===== config.mk =====
export PLATFORM = ihp-sg13g2
export DESIGN_NAME = lstm_cell_update_flat
export DESIGN_NICKNAME = d
export VERILOG_FILES = /design/src/rtl/lstm_fxp_pkg.sv /design/src/rtl/lstm_cell_update_if.sv /design/src/rtl/fxp_tanh_pwl.sv /design/src/rtl/lstm_cell_update.sv /design/src/flat_wrapper.sv
export SDC_FILE = /design/constraint.sdc
export NUM_CORES = 2
export LEC_CHECK = 0
export ABC_CLOCK_PERIOD_IN_PS = 13500
export BUFFER_PORTS_ARGS = -buffer_cell sg13g2_buf_2
export CORE_AREA = 20 20 416 380
export CTS_CLUSTER_DIAMETER = 120
export CTS_CLUSTER_SIZE = 5
export DETAILED_ROUTE_END_ITERATION = 7
export DIE_AREA = 0 0 436 400
export GPL_ROUTABILITY_DRIVEN = 0
export GPL_TIMING_DRIVEN = 0
export PLACE_DENSITY = 0.75
export RECOVER_POWER = 50
export SLEW_MARGIN = 20
export SYNTH_ARGS = -nofsm -noshare
export SYNTH_HDL_FRONTEND = slang
export SYNTH_HIERARCHICAL = 1
export SYNTH_SLANG_ARGS = --single-unit

===== constraint.sdc =====
create_clock -name clk -period 13.5 [get_ports clk]
set_input_delay 2.7 -clock clk [delete_from_list [all_inputs] [get_ports clk]]
set_output_delay 2.7 -clock clk [all_outputs]
set_load 0.02 [all_outputs]

===== src/rtl/lstm_fxp_pkg.sv =====
// Fixed-point helpers, constants and FSM states shared by the LSTM cell update path.
package lstm_fxp_pkg;

    localparam int WL   = 16;
    localparam int FRAC = 8;

    localparam logic signed [WL-1:0] FXP_ONE   = WL'(1 << FRAC);
    localparam logic signed [WL-1:0] FXP_HALF  = WL'(1 << (FRAC - 1));
    localparam logic signed [WL-1:0] FXP_2P5   = WL'(5 << (FRAC - 1));
    localparam logic signed [WL-1:0] FXP_0P375 = WL'(3 << (FRAC - 3));

    typedef enum logic [1:0] {
        WAIT_F,
        WAIT_I,
        WAIT_C
    } state_t;

    // Clamp a double-width signed value into the WL-bit signed range.
    function automatic logic signed [WL-1:0] sat_wl(input logic signed [2*WL-1:0] x);
        logic signed [2*WL-1:0] hi;
        logic signed [2*WL-1:0] lo;
        hi = {{(WL+1){1'b0}}, {(WL-1){1'b1}}};
        lo = {{(WL+1){1'b1}}, {(WL-1){1'b0}}};
        if (x > hi)
            return hi[WL-1:0];
        else if (x < lo)
            return lo[WL-1:0];
        return x[WL-1:0];
    endfunction

    // Full-precision product, arithmetic shift back to FRAC, then saturate.
    function automatic logic signed [WL-1:0] fxp_mul(input logic signed [WL-1:0] a,
                                                     input logic signed [WL-1:0] b);
        logic signed [2*WL-1:0] ae;
        logic signed [2*WL-1:0] be;
        logic signed [2*WL-1:0] p;
        ae = {{WL{a[WL-1]}}, a};
        be = {{WL{b[WL-1]}}, b};
        p  = ae * be;
        p  = p >>> FRAC;
        return sat_wl(p);
    endfunction

endpackage


===== src/rtl/lstm_cell_update_if.sv =====
// Sequencer-to-cell-update bundle: strobes and gate read data in, cell/hidden results out.
interface lstm_cell_update_if #(
    parameter int WL    = lstm_fxp_pkg::WL,
    parameter int CNT_W = 6
);
    logic          f_done;
    logic          i_done;
    logic          c_done;
    logic [WL-1:0] mem_net1;
    logic [WL-1:0] mem_net2;
    logic [WL-1:0] c_pre;
    logic [WL-1:0] c_new;
    logic [WL-1:0] h_new;
    logic          h_valid;
    logic          seq_err;
    logic [CNT_W-1:0] elem_cnt;

    modport master (
        output f_done, i_done, c_done, mem_net1, mem_net2, c_pre,
        input  c_new, h_new, h_valid, seq_err, elem_cnt
    );

    modport slave (
        input  f_done, i_done, c_done, mem_net1, mem_net2, c_pre,
        output c_new, h_new, h_valid, seq_err, elem_cnt
    );
endinterface


===== src/rtl/fxp_tanh_pwl.sv =====
// Three-segment piecewise-linear tanh on a signed fixed-point value (odd symmetric).
module fxp_tanh_pwl
    import lstm_fxp_pkg::*;
#(
    parameter int WL   = lstm_fxp_pkg::WL,
    parameter int FRAC = lstm_fxp_pkg::FRAC
) (
    input  logic signed [WL-1:0] x,
    output logic signed [WL-1:0] y
);
    // Package constants are exact for the default format; other formats derive their own.
    localparam bit PKG_FMT = (WL == lstm_fxp_pkg::WL) && (FRAC == lstm_fxp_pkg::FRAC);

    localparam logic [WL-1:0] HALF  = PKG_FMT ? WL'(FXP_HALF)  : WL'(1 << (FRAC - 1));
    localparam logic [WL-1:0] TWO5  = PKG_FMT ? WL'(FXP_2P5)   : WL'(5 << (FRAC - 1));
    localparam logic [WL-1:0] ONE   = PKG_FMT ? WL'(FXP_ONE)   : WL'(1 << FRAC);
    localparam logic [WL-1:0] P375  = PKG_FMT ? WL'(FXP_0P375) : WL'(3 << (FRAC - 3));
    localparam logic [WL-1:0] MAX_V = {1'b0, {(WL-1){1'b1}}};
    localparam logic [WL-1:0] MIN_V = {1'b1, {(WL-1){1'b0}}};

    logic          neg;
    logic [WL-1:0] a;
    logic [WL-1:0] m;

    // Magnitude, segment select, then restore the sign; the most negative input clamps to max magnitude.
    always_comb begin
        neg = x[WL-1];
        if (x == MIN_V)
            a = MAX_V;
        else if (neg)
            a = ~x + 1'b1;
        else
            a = x;

        if (a < HALF)
            m = a;
        else if (a < TWO5)
            m = (a >> 2) + P375;
        else
            m = ONE;

        y = neg ? (~m + 1'b1) : m;
    end
endmodule


===== src/rtl/lstm_cell_update.sv =====
// Element-wise LSTM update: c = f*c_pre + i*g (combinational), h = o*tanh(c) (two-stage pipeline).
module lstm_cell_update
    import lstm_fxp_pkg::*;
#(
    parameter int N_ELEM = 64
) (
    input  logic clk,
    input  logic rst,
    lstm_cell_update_if.slave bus
);
    localparam int CNT_W = (N_ELEM > 1) ? $clog2(N_ELEM) : 1;

    state_t state;

    logic signed [WL-1:0] f_q;
    logic signed [WL-1:0] ig_q;
    logic signed [WL-1:0] c_q;
    logic signed [WL-1:0] o_q;
    logic                 v_c;
    logic signed [WL-1:0] t_q;
    logic signed [WL-1:0] o_t_q;
    logic                 v_t;
    logic signed [WL-1:0] h_q;
    logic                 h_valid_q;
    logic                 seq_err_q;
    logic [CNT_W-1:0]     cnt_q;

    logic                 viol;
    logic signed [WL-1:0] fc;
    logic signed [WL:0]   sum;
    logic signed [2*WL-1:0] sum_ext;
    logic signed [WL-1:0] c_new_w;
    logic signed [WL-1:0] t_w;

    // Protocol check and the cell-state sum (f*c_pre saturated first, then WL+1-bit add).
    always_comb begin
        viol = (bus.f_done && (state != WAIT_F)) ||
               (bus.i_done && (state != WAIT_I)) ||
               (bus.c_done && (state != WAIT_C));
        fc      = fxp_mul(f_q, bus.c_pre);
        sum     = {fc[WL-1], fc} + {ig_q[WL-1], ig_q};
        sum_ext = {{(WL-1){sum[WL]}}, sum};
        c_new_w = sat_wl(sum_ext);
    end

    fxp_tanh_pwl #(
        .WL  (WL),
        .FRAC(FRAC)
    ) u_tanh (
        .x(c_q),
        .y(t_w)
    );

    // Phase sequencing; an f_done in WAIT_I restarts the element by reloading f.
    always_ff @(posedge clk or posedge rst) begin
        if (rst) begin
            state     <= WAIT_F;
            f_q       <= '0;
            ig_q      <= '0;
            c_q       <= '0;
            o_q       <= '0;
            v_c       <= 1'b0;
            cnt_q     <= '0;
            seq_err_q <= 1'b0;
        end else begin
            seq_err_q <= viol;
            v_c       <= 1'b0;
            case (state)
                WAIT_F: begin
                    if (bus.f_done) begin
                        f_q   <= bus.mem_net1;
                        state <= WAIT_I;
                    end
                end
                WAIT_I: begin
                    if (bus.i_done) begin
                        ig_q  <= fxp_mul(bus.mem_net1, bus.mem_net2);
                        state <= WAIT_C;
                    end else if (bus.f_done) begin
                        f_q <= bus.mem_net1;
                    end
                end
                WAIT_C: begin
                    if (bus.c_done) begin
                        c_q   <= c_new_w;
                        o_q   <= bus.mem_net1;
                        v_c   <= 1'b1;
                        cnt_q <= (cnt_q == CNT_W'(N_ELEM - 1)) ? '0 : cnt_q + 1'b1;
                        state <= WAIT_F;
                    end
                end
                default: state <= WAIT_F;
            endcase
        end
    end

    // Stage 1: tanh of the stored cell state; o travels alongside so back-to-back updates don't collide.
    always_ff @(posedge clk or posedge rst) begin
        if (rst) begin
            t_q   <= '0;
            o_t_q <= '0;
            v_t   <= 1'b0;
        end else begin
            v_t <= v_c;
            if (v_c) begin
                t_q   <= t_w;
                o_t_q <= o_q;
            end
        end
    end

    // Stage 2: hidden output and its one-cycle valid pulse.
    always_ff @(posedge clk or posedge rst) begin
        if (rst) begin
            h_q       <= '0;
            h_valid_q <= 1'b0;
        end else begin
            h_valid_q <= v_t;
            if (v_t)
                h_q <= fxp_mul(o_t_q, t_q);
        end
    end

    assign bus.c_new    = c_new_w;
    assign bus.h_new    = h_q;
    assign bus.h_valid  = h_valid_q;
    assign bus.seq_err  = seq_err_q;
    assign bus.elem_cnt = cnt_q;
endmodule


===== src/flat_wrapper.sv =====
// flat-port wrapper written by rule: the top's interface ports become plain ports
module lstm_cell_update_flat import lstm_fxp_pkg::*;
#(
    parameter int N_ELEM = 64
)
  (clk, rst, bus_f_done, bus_i_done, bus_c_done, bus_mem_net1, bus_mem_net2, bus_c_pre, bus_c_new, bus_h_new, bus_h_valid, bus_seq_err, bus_elem_cnt);
  lstm_cell_update_if #(.WL(WL), .CNT_W(6)) bus_i ();
  input  logic clk;
  input  logic rst;
  input wire logic [$bits(bus_i.f_done)-1:0] bus_f_done;
  input wire logic [$bits(bus_i.i_done)-1:0] bus_i_done;
  input wire logic [$bits(bus_i.c_done)-1:0] bus_c_done;
  input wire logic [$bits(bus_i.mem_net1)-1:0] bus_mem_net1;
  input wire logic [$bits(bus_i.mem_net2)-1:0] bus_mem_net2;
  input wire logic [$bits(bus_i.c_pre)-1:0] bus_c_pre;
  output wire logic [$bits(bus_i.c_new)-1:0] bus_c_new;
  output wire logic [$bits(bus_i.h_new)-1:0] bus_h_new;
  output wire logic [$bits(bus_i.h_valid)-1:0] bus_h_valid;
  output wire logic [$bits(bus_i.seq_err)-1:0] bus_seq_err;
  output wire logic [$bits(bus_i.elem_cnt)-1:0] bus_elem_cnt;
  assign bus_i.f_done = bus_f_done;
  assign bus_i.i_done = bus_i_done;
  assign bus_i.c_done = bus_c_done;
  assign bus_i.mem_net1 = bus_mem_net1;
  assign bus_i.mem_net2 = bus_mem_net2;
  assign bus_i.c_pre = bus_c_pre;
  assign bus_c_new = bus_i.c_new;
  assign bus_h_new = bus_i.h_new;
  assign bus_h_valid = bus_i.h_valid;
  assign bus_seq_err = bus_i.seq_err;
  assign bus_elem_cnt = bus_i.elem_cnt;
  lstm_cell_update #(.N_ELEM(N_ELEM)) u_core (.clk(clk), .rst(rst), .bus(bus_i));
endmodule

==> impl_results.md <==
- Via/cell ratio: 6.30
- Final setup fails: 0
- Max-fanout violation count: 1
- CP Launch Type: input port
- CTS Root Cell: buf_16
- Largest net degree at the start of global routing: 17
- Via count: 52300
- Pins Over Slew Limit: 0
- Remaining antenna violation count: 0
- First-pass GRT wire length: 321000 µm
- Yosys top cell by area: xnor2_1
- Worst path top cell family by delay: buffers and inverters
- WS Path Type: in2out
- Wire per inst: approximately 25 µm
- Clk buf depth: 3
- Final wirelength: 210000 µm
- Final layout net count: between 8000 and 9000
- Die X: 436 µm
- Data required time of the worst path: 10.80 ns
- Most used cell, CP: buf_2
- Post-synthesis cell count: 7844
- # rows: 94
- WL Metal2: 93500 µm
- Measured slew at the worst slew-check pin: 0.658 ns
- Metal4 routed WL: 18800 µm
- Die area: 174000 µm²
- Max Freq: 75.7 MHz
- Placed Instances: 8237
- Largest stage delay, worst path: 0.26 ns
- Clk_skew: roughly 0.015 ns
- Initial core utilization: 59.9%
- Cts bufs inserted: 49
- Yosys warns: 5
- Reg2Reg Setup Slack: 5.20 ns
- Syn_nets: 7897
- Layout Cells excl Fill: around 8300
- Tightest Hold Check Type: reg2reg
- Core Box Area: between 100000 and 150000 µm²
- Synth unique cells: between 40 and 50
- Worst path slowest cell: buf_1
- Worst skew pair latency: around 0.3 ns
- Initial antenna violation count: 0
- Vias in the first global route: a little under 50000
- Worst-path fanout max: 8
- # Taps: 0
- All-Layer GR Usage: between 15 and 20%
- Primary FF master, synth: dfrbpq_1
- Synthesized area: 84200 µm²
- WP buf/inv: 25
- GR Overflow Total: 0
- Final period util: 97.8%
- Metal3 Routed Length: ~95000 µm
- DP Wirelength: 177000 µm
- H-tree levels: 5
- CTS tree: built
- Worst Path Arrival: 10.50 ns
- DRC viols: 0
- Seq cells post-synth: 124
- Run status: finished, violations left
- Critical path capture point type: output pin
- CTS sink count: 124
- MaxCap Viol Count: 0
- Average cell area after synthesis: 10.7 µm²
- Area grow syn2layout: 6.25%
- Diode count: 0
- Layout cell share with drive strength beyond 1: 4.84%
- Post-synth top area share: 21.7%
- Tmin final: 13.20 ns
- Synth top area cells: xnor2_1 (22%), nand2_1 (11%), o21ai_1 (8.8%)
- Violated checks: max-fanout violations
- Clk slew on worst S/H paths: approximately 0.030 ns
- Worst slew margin: 73.7%
- Die H: 400 µm
- Port-buffer cells: 49
- Fill cells: 8047
- Iter 0 DRT Violations: 3661
- Post-synthesis sequential area ratio: 7.22%
- Final Hold Viols: 0
- DR pass1 iterations: 5
- I/O pin count: 93
## kinds of logic (layout without fill, tap and decap cells)
| family | after synthesis | count (layout) | share of synthesized area, % |
|---|---|---|---|
| AND/OR/NAND/NOR | 3132 | 3132 | 30.6 |
| AO/OA/AOI/OAI | 1685 | 1685 | 19.5 |
| multiplexers | 92 | 92 | 2.01 |
| buffers and inverters | 1155 | 1617 | 12.1 |
| flip-flops | 124 | 124 | 7.22 |
| XOR/XNOR | 1656 | 1656 | 28.6 |
## flip-flops by register name (all words and copies together), names as in the netlist
| register | flops |
|---|---|
| u_core/v_c | 1 |
| u_core/c_q | 16 |
| u_core/state | 2 |
| u_core/f_q | 16 |
| u_core/bus.seq_err | 1 |
| u_core/v_t | 1 |
| u_core/ig_q | 16 |
| u_core/o_q | 16 |
| u_core/bus.h_new | 16 |
| u_core/o_t_q | 16 |
| u_core/bus.elem_cnt | 6 |
| u_core/bus.h_valid | 1 |
| u_core/t_q | 16 |
## metal layers
metal	vias up	share of wire, %	track usage (%)
Metal1	26300	-	-
Metal3	2551	45	25.3
Metal2	23300	45	34.6
Metal5	-	1.2	0.468
Metal4	175	9.0	1.47
## per-stage QoR
stage          worst slack, ns  util [%]  hold WS, ns  cell area [µm²]  TNS [ns]
6_report                 0.298      63.6        0.215            89400         0
5_1_grt                 -0.149      63.6        0.234            89400    -0.741
4_1_cts                 0.0543      63.6        0.239            89400         0
3_5_place_dp             0.109      62.0        0.211            87100         0
3_3_place_gp              1.34      60.2        0.198            84600         0
2_1_floorplan             2.77         -        0.191            84200         0
## worst register-to-register path: cells and delay by family (launching register included)
kind	cells	stage delay (ns)
buffers and inverters	24	3.33
AO/OA/AOI/OAI	15	2.04
AND/OR/NAND/NOR	11	1.37
XOR/XNOR	7	0.98
multiplexers	2	0.21
flip-flops	1	0.21
## timing repair
action                                  in CTS  in global routing
setup buffers                                0                 16
endpoints found under the setup margin       0                 16
gates resized for setup                      0                 11
hold buffers                                 0                  0
## final cells by class
cell class / instances / area, µm² / area share, %
repair buffers: 409 / 3090 / 3.45
clock buffers: 49 / 2220 / 2.49
clock inverters: 4 / 21.8 / 0.0243
flip-flops and latches: 124 / 6070 / 6.79
multi-input cells: 6565 / 67900 / 76.0
plain buffers: 918 / 8800 / 9.84
inverters: 237 / 1300 / 1.45
## synthesized netlist by cell type (117+ instances only)
library cell / n
inv_1: 234
buf_1: 630
a21o_1: 142
nand3_1: 127
xnor2_1: 1261
nand2b_1: 194
buf_2: 131
o21ai_1: 816
nor2_1: 604
a22oi_1: 117
and2_1: 227
or2_1: 188
dfrbpq_1: 124
nand2_1: 1306
a21oi_1: 531
xor2_1: 395
## path summary, 6_finish.rpt
check,startpoint,to,cells past startpoint
setup / recovery,bus_c_pre[7],bus_c_new[3],57
hold / removal,u_core/v_t$_DFF_PP0_,u_core/bus.h_valid$_DFF_PP0_,0
setup reg to reg,u_core/f_q[8]$_DFFE_PP0P_,u_core/c_q[3]$_DFFE_PP0P_,59
hold reg to reg,u_core/v_t$_DFF_PP0_,u_core/bus.h_valid$_DFF_PP0_,0
max in group asynchronous,rst,u_core/o_t_q[10]$_DFFE_PP0P_,6
min in group asynchronous,rst,u_core/bus.h_new[1]$_DFFE_PP0P_,3
## cells in the final DEF, fill, tap and decap left out, types with 2 or more instances in the layout
| cell type | count |
|---|---|
| buf_1 | 1006 |
| and3_1 | 32 |
| nor2b_1 | 110 |
| nor2_1 | 605 |
| xnor2_1 | 1261 |
| or3_1 | 27 |
| a221oi_1 | 69 |
| buf_2 | 159 |
| and4_1 | 17 |
| xor2_1 | 395 |
| nand4_1 | 110 |
| nand3b_1 | 29 |
| a21oi_2 | 9 |
| and2_1 | 227 |
| nor2_2 | 2 |
| nand3_1 | 127 |
| buf_4 | 87 |
| buf_16 | 54 |
| a21o_1 | 142 |
| dfrbpq_1 | 124 |
| nor4_1 | 26 |
| nand2_2 | 9 |
| nor3_1 | 106 |
| inv_1 | 238 |
| o21ai_1 | 816 |
| or2_1 | 188 |
| a21oi_1 | 532 |
| a22oi_1 | 117 |
| or4_1 | 11 |
| nor3_2 | 2 |
| nor4_2 | 3 |
| buf_8 | 70 |
| mux2_1 | 91 |
| nand2_1 | 1303 |
| inv_2 | 3 |
| nand2b_1 | 194 |
Power is not shown: default switching activity piles up to over one toggle a cycle in this logic, so the estimate is an artifact.
